==> src/rtl/uart_pkg.sv <==
// Shared definitions for the UART receive path: receiver states, oversampling
// ratio and the baud divider calculation.
package uart_pkg;

  localparam int OVERSAMPLE = 16;

  typedef enum logic [1:0] {
    IDLE,
    START,
    DATA,
    STOP
  } rx_state_t;

  // Rounded clocks-per-oversample-tick, integer arithmetic only.
  function automatic int calc_div(input int clk_freq, input int baud);
    return (clk_freq + (OVERSAMPLE * baud) / 2) / (OVERSAMPLE * baud);
  endfunction

endpackage

==> src/rtl/sync_fifo.sv <==
// First-word-fall-through byte FIFO. A push into a full FIFO is dropped and
// flagged unless a pop in the same cycle frees the slot.
module sync_fifo #(
  parameter int DEPTH = 8,
  parameter int WIDTH = 8
) (
  input  logic                     clk,
  input  logic                     reset_n,
  input  logic                     push,
  input  logic [WIDTH-1:0]         push_data,
  input  logic                     pop,
  output logic [WIDTH-1:0]         head_data,
  output logic                     not_empty,
  output logic                     overrun,
  output logic [$clog2(DEPTH):0]   count
);

  localparam int AW = $clog2(DEPTH);

  logic [WIDTH-1:0] mem_q [DEPTH];
  logic [WIDTH-1:0] mem_d [DEPTH];
  logic [AW-1:0]    wr_ptr_q, wr_ptr_d;
  logic [AW-1:0]    rd_ptr_q, rd_ptr_d;
  logic [AW:0]      count_q, count_d;
  logic             overrun_q, overrun_d;
  logic             empty, full, do_push, do_pop;

  assign empty   = (count_q == '0);
  assign full    = (count_q == (AW+1)'(DEPTH));
  assign do_pop  = pop && !empty;
  assign do_push = push && (!full || do_pop);

  always_comb begin
    mem_d     = mem_q;
    wr_ptr_d  = wr_ptr_q;
    rd_ptr_d  = rd_ptr_q;
    count_d   = count_q;
    overrun_d = push && !do_push;
    if (do_push) begin
      mem_d[wr_ptr_q] = push_data;
      wr_ptr_d        = wr_ptr_q + 1'b1;
    end
    if (do_pop) begin
      rd_ptr_d = rd_ptr_q + 1'b1;
    end
    case ({do_push, do_pop})
      2'b10:   count_d = count_q + 1'b1;
      2'b01:   count_d = count_q - 1'b1;
      default: count_d = count_q;
    endcase
  end

  always_ff @(posedge clk) begin
    if (!reset_n) begin
      wr_ptr_q  <= '0;
      rd_ptr_q  <= '0;
      count_q   <= '0;
      overrun_q <= 1'b0;
    end else begin
      wr_ptr_q  <= wr_ptr_d;
      rd_ptr_q  <= rd_ptr_d;
      count_q   <= count_d;
      overrun_q <= overrun_d;
    end
  end

  // Storage needs no reset; the head output is forced to zero while empty.
  always_ff @(posedge clk) begin
    mem_q <= mem_d;
  end

  assign head_data = empty ? '0 : mem_q[rd_ptr_q];
  assign not_empty = !empty;
  assign overrun   = overrun_q;
  assign count     = count_q;

endmodule

==> src/rtl/uart_rx_fifo.sv <==
// 8N1 UART receiver with 16x oversampling feeding a byte FIFO; reports bad
// stop bits and bytes lost to a full FIFO as single-cycle pulses.
module uart_rx_fifo
  import uart_pkg::*;
#(
  parameter int CLK_FREQ = 50000000,
  parameter int BAUD     = 115200,
  parameter int DEPTH    = 8
) (
  input  logic                   clk,
  input  logic                   reset_n,
  input  logic                   rxd,
  output logic [7:0]             m_data,
  output logic                   m_valid,
  input  logic                   m_ready,
  output logic                   frame_err,
  output logic                   overrun,
  output logic [$clog2(DEPTH):0] count
);

  localparam int DIV  = calc_div(CLK_FREQ, BAUD);
  localparam int TW   = $clog2(DIV + 1);
  localparam int OS_W = $clog2(OVERSAMPLE);

  logic            rxd_meta_q, rxd_sync_q;
  logic [TW-1:0]   tick_cnt_q, tick_cnt_d;
  logic [OS_W-1:0] os_cnt_q, os_cnt_d;
  logic [2:0]      bit_cnt_q, bit_cnt_d;
  logic [7:0]      shift_q, shift_d;
  rx_state_t       state_q, state_d;
  logic            brk_q, brk_d;
  logic            frame_err_q, frame_err_d;
  logic            tick, push;

  assign tick = (tick_cnt_q == TW'(DIV - 1));

  always_comb begin
    state_d     = state_q;
    tick_cnt_d  = tick ? '0 : tick_cnt_q + 1'b1;
    os_cnt_d    = tick ? os_cnt_q + 1'b1 : os_cnt_q;
    bit_cnt_d   = bit_cnt_q;
    shift_d     = shift_q;
    brk_d       = brk_q;
    frame_err_d = 1'b0;
    push        = 1'b0;
    case (state_q)
      IDLE: begin
        os_cnt_d = '0;
        if (!rxd_sync_q) begin
          state_d    = START;
          tick_cnt_d = '0;
        end
      end
      START: begin
        if (tick && os_cnt_q == OS_W'(OVERSAMPLE / 2 - 1)) begin
          os_cnt_d  = '0;
          bit_cnt_d = '0;
          state_d   = rxd_sync_q ? IDLE : DATA;
        end
      end
      DATA: begin
        if (tick && os_cnt_q == OS_W'(OVERSAMPLE - 1)) begin
          shift_d   = {rxd_sync_q, shift_q[7:1]};
          bit_cnt_d = bit_cnt_q + 1'b1;
          if (bit_cnt_q == 3'd7) begin
            state_d = STOP;
          end
        end
      end
      STOP: begin
        // After a bad stop bit, a held-low line is a break: wait for idle.
        if (brk_q) begin
          if (rxd_sync_q) begin
            brk_d   = 1'b0;
            state_d = IDLE;
          end
        end else if (tick && os_cnt_q == OS_W'(OVERSAMPLE - 1)) begin
          if (rxd_sync_q) begin
            push    = 1'b1;
            state_d = IDLE;
          end else begin
            frame_err_d = 1'b1;
            brk_d       = 1'b1;
          end
        end
      end
      default: state_d = IDLE;
    endcase
  end

  always_ff @(posedge clk) begin
    if (!reset_n) begin
      rxd_meta_q  <= 1'b1;
      rxd_sync_q  <= 1'b1;
      tick_cnt_q  <= '0;
      os_cnt_q    <= '0;
      bit_cnt_q   <= '0;
      shift_q     <= '0;
      state_q     <= IDLE;
      brk_q       <= 1'b0;
      frame_err_q <= 1'b0;
    end else begin
      rxd_meta_q  <= rxd;
      rxd_sync_q  <= rxd_meta_q;
      tick_cnt_q  <= tick_cnt_d;
      os_cnt_q    <= os_cnt_d;
      bit_cnt_q   <= bit_cnt_d;
      shift_q     <= shift_d;
      state_q     <= state_d;
      brk_q       <= brk_d;
      frame_err_q <= frame_err_d;
    end
  end

  assign frame_err = frame_err_q;

  sync_fifo #(
    .DEPTH(DEPTH),
    .WIDTH(8)
  ) u_fifo (
    .clk       (clk),
    .reset_n   (reset_n),
    .push      (push),
    .push_data (shift_q),
    .pop       (m_valid && m_ready),
    .head_data (m_data),
    .not_empty (m_valid),
    .overrun   (overrun),
    .count     (count)
  );

endmodule

==> config.mk <==
export PLATFORM = ihp-sg13g2
export DESIGN_NAME = uart_rx_fifo
export DESIGN_NICKNAME = d
export VERILOG_FILES = /design/src/rtl/uart_pkg.sv /design/src/rtl/sync_fifo.sv /design/src/rtl/uart_rx_fifo.sv
export SDC_FILE = /design/constraint.sdc
export NUM_CORES = 1
export LEC_CHECK = 0
export BUFFER_PORTS_ARGS = -buffer_cell sg13g2_buf_2
export CORE_ASPECT_RATIO = 0.5
export CORE_MARGIN = 24
export CORE_UTILIZATION = 40
export DETAILED_ROUTE_END_ITERATION = 7
export GPL_ROUTABILITY_DRIVEN = 0
export SKIP_CTS_REPAIR_TIMING = 1
export SLEW_MARGIN = 20
export SYNTH_ARGS = -nofsm -noshare
export SYNTH_HDL_FRONTEND = slang
export SYNTH_SLANG_ARGS = --single-unit
==> constraint.sdc <==
create_clock -name clk -period 2.35 [get_ports clk]
set_clock_uncertainty 0.15 [all_clocks]
set_input_delay 0.47 -clock clk [delete_from_list [all_inputs] [get_ports clk]]
set_output_delay 0.47 -clock clk [all_outputs]
set_load 0.03 [all_outputs]
=== Word-level counts from Yosys, hierarchy flattened ===
Cells that the tools add are included.

* Flip-flop bits (word level): 101

* $add $sub $neg: 7
* Order comparisons: 3
* Equal/unequal tests: 15
* Mux-type cells: 33
* Bitwise operators: 4
* Reductions and logical operators: 19

{| class="wikitable"
|+ Operators by type and width
! operator !! count
|-
| bitwise mux 64 bit || 1
|-
| 2-to-1 mux 8 bit || 4
|-
| binary-select mux 8 bit (select 3 bit) || 1
|-
| demux 8 bit (select 3 bit) || 1
|-
| 2-to-1 mux 2 bit || 8
|-
| one-hot mux 4 bit (2 select lines) || 2
|-
| 2-to-1 mux 5 bit || 3
|-
| adder 3 x 1 -> 3 bit, second input constant || 3
|-
| adder 4 x 1 -> 4 bit, second input constant || 2
|-
| equality test 4 bit, second input constant || 2
|-
| greater-or-equal comparator 4 bit, second input constant || 2
|-
| 2-to-1 mux 4 bit || 2
|-
| != test 2 bit, second input constant || 4
|-
| NOT 3 -> 4 bit || 2
|-
| one-hot mux 2 bit (4 select lines) || 1
|-
| logical AND 1 bit || 7
|-
| 2-to-1 mux 1 bit || 7
|-
| equality test 2 bit, second input constant || 3
|-
| 2-to-1 mux 3 bit || 2
|-
| one-hot mux 3 bit (2 select lines) || 1
|-
| adder 5 x 1 -> 5 bit, second input constant || 1
|-
| equality test 5 bit, second input constant || 1
|-
| AND reduction 5 bit || 1
|-
| equality test 2 x 1 -> 1 bit, second input constant || 2
|-
| 14 further kinds || 18
|}

=== Logic depth before layout (Yosys ltp) ===
Gate-level depths: netlist of the first run.

* Word-level depth: 8
* Mapped depth: 8
* Mapped depth without buffers: 5

=== Cells and area by module ===
Synthesis of the first run repeated with hierarchy kept, for this count alone.

* Cells, all modules: 404
* Area total of the unflattened synthesis: 9,015.3 um^2

{| class="wikitable"
|+ By module, submodules not included
! module !! instances !! cells an instance !! area each (um^2)
|-
| sync_fifo || 1 || 260 || 6,556.9
|-
| uart_rx_fifo || 1 || 144 || 2,458.4
|}

=== Worst setup path after synthesis of the first run ===
No wires, ideal clock.

* Path type: register to output
* Start point: reg u_fifo.rd_ptr_q[0]
* End point: out m_data[0]
* Arrival time: 1.064 ns
* Setup slack: 0.666 ns
* Cell stages (with the launch flop): 6
* Buffers on the path: 2
* Cells stage by stage: dfrbpq_1 -> buf_2 -> buf_2 -> mux4_1 -> nand2_1 -> a21oi_1

* Longest elaborated chain between the ends: 5

{| class="wikitable"
|+ Ends and longest elaborated chain
! item !! RTL line !! text
|-
| start, declared || sync_fifo.sv:23 || <nowiki>logic [AW-1:0] rd_ptr_q, rd_ptr_d;</nowiki>
|-
| start signal, assigned || sync_fifo.sv:61 || <nowiki>rd_ptr_q <= rd_ptr_d;</nowiki>
|-
| NOT 3 -> 4 bit (not written as such) || sync_fifo.sv:72 || <nowiki>assign head_data = empty ? '0 : mem_q[rd_ptr_q];</nowiki>
|-
| binary-select mux 8 bit (select 3 bit) || sync_fifo.sv:72 ||
|-
| 2-to-1 mux 8 bit (not written as such) (2 in a row) || sync_fifo.sv:72 ||
|-
| 2-to-1 mux 8 bit || sync_fifo.sv:72 ||
|-
| end, declared || uart_rx_fifo.sv:13 || <nowiki>output logic [7:0] m_data,</nowiki>
|}

No other way between the ends. The select of a mux whose other input is x is not followed.

=== Worst setup path in the final report of the first run ===
* Start point: reg u_fifo.count_q[0], in the netlist u_fifo.count[0]
* End point: out m_data[3]

* Longest elaborated chain between the ends: 2

{| class="wikitable"
|+ Ends and longest elaborated chain
! item !! RTL line !! text
|-
| start, declared || sync_fifo.sv:24 || <nowiki>logic [AW:0] count_q, count_d;</nowiki>
|-
| start signal, assigned || sync_fifo.sv:62 || <nowiki>count_q <= count_d;</nowiki>
|-
| logical NOT 4 bit || sync_fifo.sv:28 || <nowiki>assign empty = (count_q == '0);</nowiki>
|-
| 2-to-1 mux 8 bit || sync_fifo.sv:72 ||
|}

No other way between the ends.

==> results.md, run 1 <==
- Syn_area_per_cell: about 22 um2
- Worst slew pin tran: roughly 340 ps
- FILL cells: 1207
- DP Area: ~9900 um2
- Failing checks: fanout limit
- Fin crit share: 0.899
- Fin area: between 10000 and 15000 um2
- Rows: 27
- Tapcell Cnt: 0
- Total gr overflow: 0
- Flip-flop and latch area: 4950 um2
- DR DRC count: 0
- Slew Viols, Final: 0
- Pin count of the biggest net entering global routing: 17
- Layout Nets: between 500 and 600
- Sequential element share of the synthesized area: 0.538
- CTS tree: done
- Setup violators final: 0
- Post-Syn Area: between 9000 and 10000 um2
- Synth Register Bits: slightly above 100
- Worst Path Max Fanout: 8
- Max stage delay on crit path: 290 ps
- CTS sink cnt: about 100
- Most used cell, CP: buf_1
- IO buf count: 18
- Clk slew on worst S/H paths: approximately 30 ps
- Outcome: finished with violations
- Global-route wire length before repair: between 20000 and 25000 um
- HP Class: reg2reg
- Multi-input gate area: between 3000 and 4000 um2
- Slowest cell on crit path: nor4_1
- Die area: around 40000 um2
- Routed len/inst: roughly 24 um
- I/O pin cnt: 19
- CP Launch Type: flip-flop
- Pre-CTS setup slack: approximately 360 ps
- Vias: 3138
- Total core area: between 20000 and 25000 um2
- Hold Violations, Final: 0
- Worst EP arrival: approximately 1500 ps
- Crit Path Class: reg2out
- Routed WL: between 10000 and 15000 um
- Initial antenna violation count: 0
- Clock latency at the later pin of the worst-skew pair: between 200 and 300 ps
- H-tree lvl count: 4
- Final core occ: 0.492
- Max-fanout violation count: 1
- Slew HR: 0.865
- Maximum VDD drop: between 2 and 3 mV
- Setup crit end kind: output pin
- Fin crit period: ~2100 ps
- Vias in the first global route: 3400
- Final ANT Viol Nets: 0
- Worst EP required: between 1500 and 2000 ps
- Root buf cell: buf_8
- Fraction of layout cells with a size suffix above 1: 0.0866
- Pleak: around 750 nW
- Initial core utilization: 0.421
- Synth warnings: 1
- Vias per inst: between 5 and 6
- N_diodes: 0
- Fmax: roughly 470 MHz
- Count of cell types in the netlist: 31
- Chip Width: roughly 260 um
- DRT Pass-1 Iters: 4
- Area grow syn2layout: 16.9%
- CTS max path bufs: 2
- Mapped Cells: approximately 420
- Max cap viols: 0
- Setup TNS: 0 ps
- DPL Wire Length: slightly above 10000 um
- Die Height: between 150 and 200 um
- GRT Util Overall: 0.0475
- Inserted Clock Buffers: 17
- RSZ-0062 raised after global routing: no
- PD cells: roughly 430 nW/um2
- Initial DRC Count: roughly 140
- Worst path cell trace: buf_1 -> nor4_1 -> buf_1 -> buf_1 -> a21oi_1 -> buf_2
- Final worst slack: between 200 and 250 ps
## layout by cell type (no fill, tap or decap), types with 3 or more instances in the layout
master and count:
nor3_1 7, buf_1 36, nand2b_1 15, or3_1 5, nor3_2 8, o21ai_1 6
nand3_1 11, a22oi_1 5, or2_1 3, buf_2 20, nand4_1 6, xor2_1 4
buf_16 16, mux2_1 77, nand2_1 24, tiehi 101, nor4_1 3, dfrbpq_1 101
inv_1 22, xnor2_1 6, and2_1 13, a21oi_1 24, and4_1 5, mux4_1 16
nor2_1 21
## area by class of cell
| cell class | instances | area share |
|---|---|---|
| tie cells | 101 | 0.0682 |
| clock inverters | 11 | 0.00557 |
| clock buffers | 17 | 0.0697 |
| inverters | 11 | 0.00557 |
| repair buffers | 57 | 0.0426 |
| flip-flops and latches | 101 | 0.460 |
| multi-input cells | 268 | 0.348 |
## through the flow
stage | cells | total power [mW] | hold WS [ps]
3_5_place_dp | 538 | 3.04 | 120
6_report | 566 | 4.57 | 121
2_1_floorplan | 524 | 2.92 | 103
3_3_place_gp | 538 | 3.04 | 110
5_1_grt | 566 | 4.72 | 137
4_1_cts | 566 | 4.61 | 126
## kinds of logic (layout without fill, tap and decap cells)
group,after synthesis,in the layout,synth area share
other,1,101,0.000789
XOR/XNOR,10,10,0.0158
AO/OA/AOI/OAI,35,35,0.0355
multiplexers,93,93,0.218
AND/OR/NAND/NOR,130,130,0.137
buffers and inverters,54,96,0.0545
flip-flops,101,101,0.538
## metal layers
layer	up-vias	track usage	wire, um
Metal5	-	0	0
Metal4	0	0	104
Metal3	26	0.0805	6440
Metal2	1359	0.113	7250
Metal1	1753	-	-
## registers in the layout, summed over array words and instances (netlist names), 2 cells and up
name and flops:
u_fifo.count 4, u_fifo.rd_ptr_q 3, tick_cnt_q 5, u_fifo.mem_q 64, shift_q 8, os_cnt_q 4
u_fifo.wr_ptr_q 3, state_q 2, bit_cnt_q 3
## worst paths after layout
check | cells after the start | endpoint | start | slack (ps)
worst max-delay path | 6 | m_data[3] | u_fifo.count[0] | 240
worst min-delay path | 1 | rxd_sync_q | rxd_meta_q | 120
worst min register to register | 1 | rxd_sync_q | rxd_meta_q | 120
worst max register to register | 7 | u_fifo.mem_q[57] | rxd_sync_q | 400
## critical path: cells and delay by family (launching register included)
kind | cells | cell delay (ps)
buffers and inverters | 4 | 670
AND/OR/NAND/NOR | 1 | 290
flip-flops | 1 | 170
AO/OA/AOI/OAI | 1 | 60
## synthesized netlist by cell type
cell      instances  area [um2]
a21oi_1          24         218
a22oi_1           5        54.2
and2_1           13         118
and3_1            2        25.4
and4_1            5        72.6
buf_1            28         203
buf_2             3        27.2
buf_4             8         116
buf_8             4        94.3
dfrbpq_1        101        4950
inv_1            11        59.9
mux2_1           77        1400
mux4_1           16         610
nand2_1          24         174
nand2b_1         15         136
nand3_1          11        99.8
nand3b_1          2        25.4
nand4_1           6        65.3
nor2_1           21         152
nor2_2            1        10.9
nor2b_1           2        18.1
nor3_1            7        63.5
nor3_2            8         131
nor4_1            3        32.7
nor4_2            2        43.5
o21ai_1           6        54.4
or2_1             3        27.2
or3_1             5        63.5
tiehi             1        7.26
xnor2_1           6        87.1
xor2_1            4        58.1
## where the power goes
part | internal [mW] | switching (mW)
registers | 2.38 | 0.0453
clock network | 1.03 | 0.520
logic | 0.347 | 0.247
total | 3.76 | 0.812
Power figures use the tool's default switching activity.
==> inputs of run 2 (changes only) <==
--- a/config.mk
+++ b/config.mk
@@ -8,9 +8,11 @@
 export BUFFER_PORTS_ARGS = -buffer_cell sg13g2_buf_2
 export CORE_ASPECT_RATIO = 0.5
 export CORE_MARGIN = 24
-export CORE_UTILIZATION = 40
+export CORE_UTILIZATION = 65
 export DETAILED_ROUTE_END_ITERATION = 7
 export GPL_ROUTABILITY_DRIVEN = 0
+export PLACE_DENSITY = 0.87
+export RECOVER_POWER = 50
 export SKIP_CTS_REPAIR_TIMING = 1
 export SLEW_MARGIN = 20
 export SYNTH_ARGS = -nofsm -noshare
==> run 2 against run 1 <==
Critical path depth fell by 1. Global-route usage up 2.7 points. Final cell count down 0.88%. Via count increased by 8.4%. Clock power about the same. Combinational power decreased by 2%. The run still ends with fanout limit unresolved. Critical endpoint is now m_data[5]. Non-clock buffer count fell by 5. Largest power group unchanged.
==> results.md, run 2 (synthesis results as in run 1) <==
- Outcome: finished with violations
- Failing checks: fanout limit
- Initial core utilization: 0.689 (+0.269)
- Global-route wire length before repair: 24500 um (+11%)
- PD cells: 428 nW/um2 (+0.60%)
- FILL cells: 481 (-60%)
- Area grow syn2layout: 15.7%
- Total gr overflow: 0 (unchanged)
- Inserted Clock Buffers: 17 (unchanged)
- CP Launch Type: flip-flop
- Root buf cell: buf_8
- Vias: 3403 (+8.4%)
- Pin count of the biggest net entering global routing: 17 (unchanged)
- Rows: 21 (-22%)
- CTS max path bufs: 2 (unchanged)
- DR DRC count: 0 (unchanged)
- Largest reg by FF count: u_fifo.mem_q
- Pre-CTS setup slack: 229 ps (-126 ps)
- Max cap viols: 0 (unchanged)
- Most frequent cells in the layout: dfrbpq_1 (101), tiehi (101), mux2_1 (77), buf_1 (41)
- CTS sink cnt: 101 (unchanged)
- Reg2reg start: tick_cnt_q[1]
- DRT Pass-1 Iters: 4 (unchanged)
- Chip Width: 216 um (-18%)
- Die Height: 132 um (-15%)
- Worst EP arrival: 1520 ps (+30 ps)
- Max-fanout violation count: 1 (unchanged)
- Pleak: 239 nW (-68%)
- Hold Violations, Final: 0 (unchanged)
- Clk slew on worst S/H paths: 30 ps (about the same)
- Fin area: 10600 um2 (-1.0%)
- Worst hold start: rxd_meta_q
- Non-filler cells, final: 561 (-0.88%)
- RSZ-0062 raised after global routing: no
- R2r worst-path depth: 7 (unchanged)
- DPL Wire Length: 10300 um (+1.9%)
- HP Class: reg2reg
- Routed WL: 15400 um (+12%)
- Worst path cell trace: buf_1 -> nor4_1 -> buf_1 -> a21oi_1 -> buf_2
- Initial antenna violation count: 0 (unchanged)
- Worst Path Max Fanout: 8 (unchanged)
- Layout Nets: 556 (-0.89%)
- Routed len/inst: 27.5 um (+13%)
- Clock latency at the later pin of the worst-skew pair: 300 ps (about the same)
- Total core area: 13300 um2 (-39%)
- Hold Path End: rxd_sync_q
- I/O pin cnt: 19 (unchanged)
- Worst EP required: 1730 ps (about the same)
- Most used cell, CP: buf_1
- Tapcell Cnt: 0 (unchanged)
- Crit Path Class: reg2out
- Final ANT Viol Nets: 0 (unchanged)
- N_diodes: 0 (unchanged)
- Maximum VDD drop: 4.74 mV (+79%)
- Vias per inst: 6.07 (+9.4%)
- Fraction of layout cells with a size suffix above 1: 0.0570 (-0.0295)
- Initial DRC Count: 193 (+41%)
- Setup violators final: 0 (unchanged)
- Slew Viols, Final: 0 (unchanged)
- Slew HR: 0.793 (-0.0723)
- CTS tree: done
- Power consumption: 4.55 mW (-0.43%)
- DP Area: 9890 um2 (-0.44%)
- Vias in the first global route: 3599 (+5.9%)
- Fmax: 467 MHz (-1.3%)
- Final core occ: 0.797 (+0.306)
- Max reg flops: 64 (unchanged)
- Fin crit period: 2140 ps (+28.9 ps)
- IO buf count: 18 (unchanged)
- Setup TNS: 0 ps (unchanged)
- H-tree lvl count: 4 (unchanged)
- Reg-to-Reg End: u_fifo.mem_q[45]
- Max stage delay on crit path: 380 ps (+90 ps)
- Worst slew pin tran: 519 ps (+181 ps)
- Hold path cells: 1 (unchanged)
- Top Registers: u_fifo.mem_q: 64 flops, shift_q: 8 flops, tick_cnt_q: 5 flops
- Setup crit end kind: output pin
- Slowest cell on crit path: nor4_1
- Final worst slack: 208 ps (-28.9 ps)
- GRT Util Overall: 0.0742 (+0.0267)
- Die area: 28600 um2 (-30%)
- R2R Setup Slk: 230 ps (-170 ps)
- Fin crit share: 0.912 (+0.0123)
- Placed Cells: 533 (-0.93%)
- Hold_ws: 122 ps (+1.09 ps)
## run 2: cell types whose count changed in the layout (fill, tap and decap cells not counted), sizes merged
cell and delta:
buf -5
## run 2: area by class of cell
cell class                 count  area (um2)  area share
clock buffer                  17         749      0.0705
clock inverter                11        59.9     0.00563
inverter                      11        59.9     0.00563
multi-input combinational    268        3690       0.347
sequential                   101        4950       0.465
tie                          101         733      0.0689
timing repair buffer          52         397      0.0374
## run 2: power by group
part / switching (mW) / internal (mW) / total, mW
combinational: 0.249 / 0.331 / 0.581
clock: 0.517 / 1.03 / 1.55
sequential: 0.0414 / 2.38 / 2.42
## run 2: critical path, delay by kind of cell (launching register included)
kind / cells / cell delay (ps)
compound gates: 1 / 110
flops: 1 / 170
buf+inv: 3 / 570
simple gates: 1 / 380
## run 2: per-layer routing
| metal | up-vias | GRT usage | wire (um) | part of all wire |
|---|---|---|---|---|
| Metal1 | 1753 | - | - | - |
| Metal2 | 1579 | 0.191 | 8350 | 0.54 |
| Metal3 | 69 | 0.114 | 6640 | 0.43 |
| Metal4 | 2 | 0.00186 | 445 | 0.029 |
| Metal5 | - | 0 | 8 | 0.00052 |
## run 2: how the worst max path moves through the flow
stage / startpoint / end / depth (start not counted)
after floorplan: u_fifo.rd_ptr_q[0] / m_data[0] / 5
after global placement: m_ready / u_fifo.mem_q[1] / 6
after detailed placement: m_ready / u_fifo.mem_q[1] / 6
after CTS: u_fifo.count[0] / m_data[5] / 5
after global routing: u_fifo.count[0] / m_data[5] / 5
final: u_fifo.count[0] / m_data[5] / 5
==> inputs of run 3 (changes only) <==
==> constraint.sdc (replaced) <==
create_clock -name clk -period 2.35 [get_ports clk]
set_clock_uncertainty 0.15 [all_clocks]
set_input_delay 0.235 -clock clk [delete_from_list [all_inputs] [get_ports clk]]
set_output_delay 0.235 -clock clk [all_outputs]
set_load 0.03 [all_outputs]
==> run 3 against run 2 <==
The flow still finishes with violations (fanout limit). Flip-flop and latch count unchanged. First-iteration DRC count increased by 21%. Critical path depth increased by 2. Critical path type is now reg2reg. Global-route usage decreased by 0.18 points. Critical endpoint is now u_fifo.mem_q[26]. Core utilization increased by 0.14 points. Largest power group unchanged.
==> results.md, run 3 (synthesis results as in run 1) <==
- Outcome: finished with violations
- Failing checks: fanout limit
- Hold Path End: os_cnt_q[2]
- Fmax: 511 MHz (+9.4%)
- I/O pin cnt: 19 (unchanged)
- Setup TNS: 0 ps (unchanged)
- Clk slew on worst S/H paths: 30 ps (about the same)
- Vias per inst: 5.99 (-1.2%)
- Total core area: 13300 um2 (unchanged)
- Layout Nets: 557 (+0.18%)
- Reg-to-Reg End: u_fifo.mem_q[26]
- Worst Path Max Fanout: 8 (unchanged)
- Die Height: 132 um (unchanged)
- Chip Width: 216 um (unchanged)
- Root buf cell: buf_8
- Sw Share: 0.175 (-0.00249)
- R2R Setup Slk: 390 ps (+160 ps)
- Max stage delay on crit path: 290 ps (-90 ps)
- Gate power share: 0.126 (-0.002)
- Initial core utilization: 0.689 (unchanged)
- R2r worst-path depth: 7 (unchanged)
- GRT Util Overall: 0.0724 (-0.00178)
- CTS max path bufs: 2 (unchanged)
- Max-fanout violation count: 1 (unchanged)
- Largest reg by FF count: u_fifo.mem_q
- RSZ-0062 raised after global routing: no
- Maximum VDD drop: 4.50 mV (-5.2%)
- Metal3 WL: 6440 um (-3.0%)
- Initial DRC Count: 233 (+21%)
- Routed WL: 14900 um (-3.4%)
- Routed len/inst: 26.6 um (-3.5%)
- DP Area: 9890 um2 (about the same)
- Final core occ: 0.799 (+0.00136)
- Slew HR: 0.808 (+0.0151)
- Final ANT Viol Nets: 0 (unchanged)
- Setup violators final: 0 (unchanged)
- Die area: 28600 um2 (unchanged)
- Initial antenna violation count: 0 (unchanged)
- Fin area: 10700 um2 (+0.17%)
- Metal4 Wirelength: 498 um (+12%)
- Clock latency at the later pin of the worst-skew pair: 290 ps (about the same)
- Pleak: 237 nW (-0.74%)
- HP Class: in2reg
- Rows: 21 (unchanged)
- Tapcell Cnt: 0 (unchanged)
- Global-route wire length before repair: 23900 um (-2.4%)
- Setup crit end kind: flip-flop
- Most used cell, CP: buf_1
- Worst path cell trace: nand3b_1 -> nor2_1 -> nand3_1 -> buf_1 -> nor4_1 -> buf_1 -> mux2_1
- PD cells: 426 nW/um2 (-0.44%)
- Worst EP arrival: 1980 ps (+460 ps)
- DPL Wire Length: 10400 um (+1.3%)
- Fin crit period: 1960 ps (-185 ps)
- Vias: 3369 (-1.0%)
- CTS sink cnt: 101 (unchanged)
- Crit Path Class: reg2reg
- Inserted Clock Buffers: 17 (unchanged)
- Hold Violations, Final: 0 (unchanged)
- Sequential power share: 0.535 (+0.003)
- Metal2 wire length: 7990 um (-4.4%)
- DRT Pass-1 Iters: 4 (unchanged)
- Hold path cells: 3 (+2)
- IO buf count: 18 (unchanged)
- Internal power: 3.74 mW (about the same)
- Clock power frac: 0.339 (-0.002)
- Top Registers: u_fifo.mem_q: 64 flops, shift_q: 8 flops, tick_cnt_q: 5 flops
- Slew Viols, Final: 0 (unchanged)
- Reg2reg start: tick_cnt_q[1]
- Max reg flops: 64 (unchanged)
- Pin count of the biggest net entering global routing: 17 (unchanged)
- Area grow syn2layout: 15.9%
- Worst EP required: 2370 ps (+640 ps)
- Max cap viols: 0 (unchanged)
- N_diodes: 0 (unchanged)
- CP Launch Type: flip-flop
- Vias in the first global route: 3487 (-3.1%)
- H-tree lvl count: 4 (unchanged)
- Total gr overflow: 0 (unchanged)
- CTS tree: done
- Slowest cell on crit path: buf_1
- DR DRC count: 0 (unchanged)
- Fin crit share: 0.833 (-0.0786)
- Worst hold start: reset_n
- Placed Cells: 533 (unchanged)
- Worst slew pin tran: 481 ps (-37.9 ps)
- Most frequent cells in the layout: dfrbpq_1 (101), tiehi (101), mux2_1 (77), buf_1 (50)
- Non-filler cells, final: 562 (+0.18%)
- FILL cells: 490 (+1.9%)
- Psw: 795 uW (-1.7%)
- Fraction of layout cells with a size suffix above 1: 0.0463 (-0.0108)
==> run 3: layout make-up <==
type                       instances  area, um2  area share
clock inverter                    11       59.9     0.00562
timing repair buffer              53        397      0.0373
inverter                          11       59.9     0.00562
multi-input combinational        268       3710       0.348
clock buffer                      17        749      0.0703
sequential                       101       4950       0.464
tie                              101        733      0.0688
==> run 3: worst max-delay path by stage <==
stage,startpoint,endpoint,slack [ps]
6_report,tick_cnt_q[1],u_fifo.mem_q[26],390
5_1_grt,tick_cnt_q[1],u_fifo.mem_q[26],230
4_1_cts,rxd_sync_q,u_fifo.mem_q[20],410
3_5_place_dp,rxd_sync_q,u_fifo.mem_q[16],440
3_3_place_gp,rxd_sync_q,u_fifo.mem_q[6],510
2_1_floorplan,u_fifo.count[0],u_fifo.mem_q[57],890
==> run 3: power by group through the flow <==
stage	logic [mW]	registers [mW]	clock network (mW)
6_report	0.573	2.43	1.54
3_5_place_dp	0.575	2.45	0
5_1_grt	0.603	2.43	1.62
3_3_place_gp	0.565	2.45	0
4_1_cts	0.576	2.43	1.56
2_1_floorplan	0.492	2.43	0
==> run 3: metal layers <==
layer | part of all wire | vias to the layer above | track usage
Metal5 | 0 | - | 0
Metal4 | 0.033 | 0 | 0
Metal3 | 0.43 | 81 | 0.110
Metal2 | 0.54 | 1532 | 0.190
Metal1 | - | 1756 | -
==> run 3: per-stage QoR <==
step	setup slack, ps	hold WS, ps	power (mW)
detailed placement	437	119	3.02
CTS	408	-61.9	4.56
global route	229	86.4	4.66
finish	392	75.6	4.54
floorplan	893	103	2.92
global placement	510	110	3.01
==> run 3: critical path: cells and delay by family, from the launching register on <==
family | cells | cell delay [ps]
muxes | 1 | 230
and+or+nand+nor | 4 | 700
DFF | 1 | 260
buffers and inverters | 2 | 490
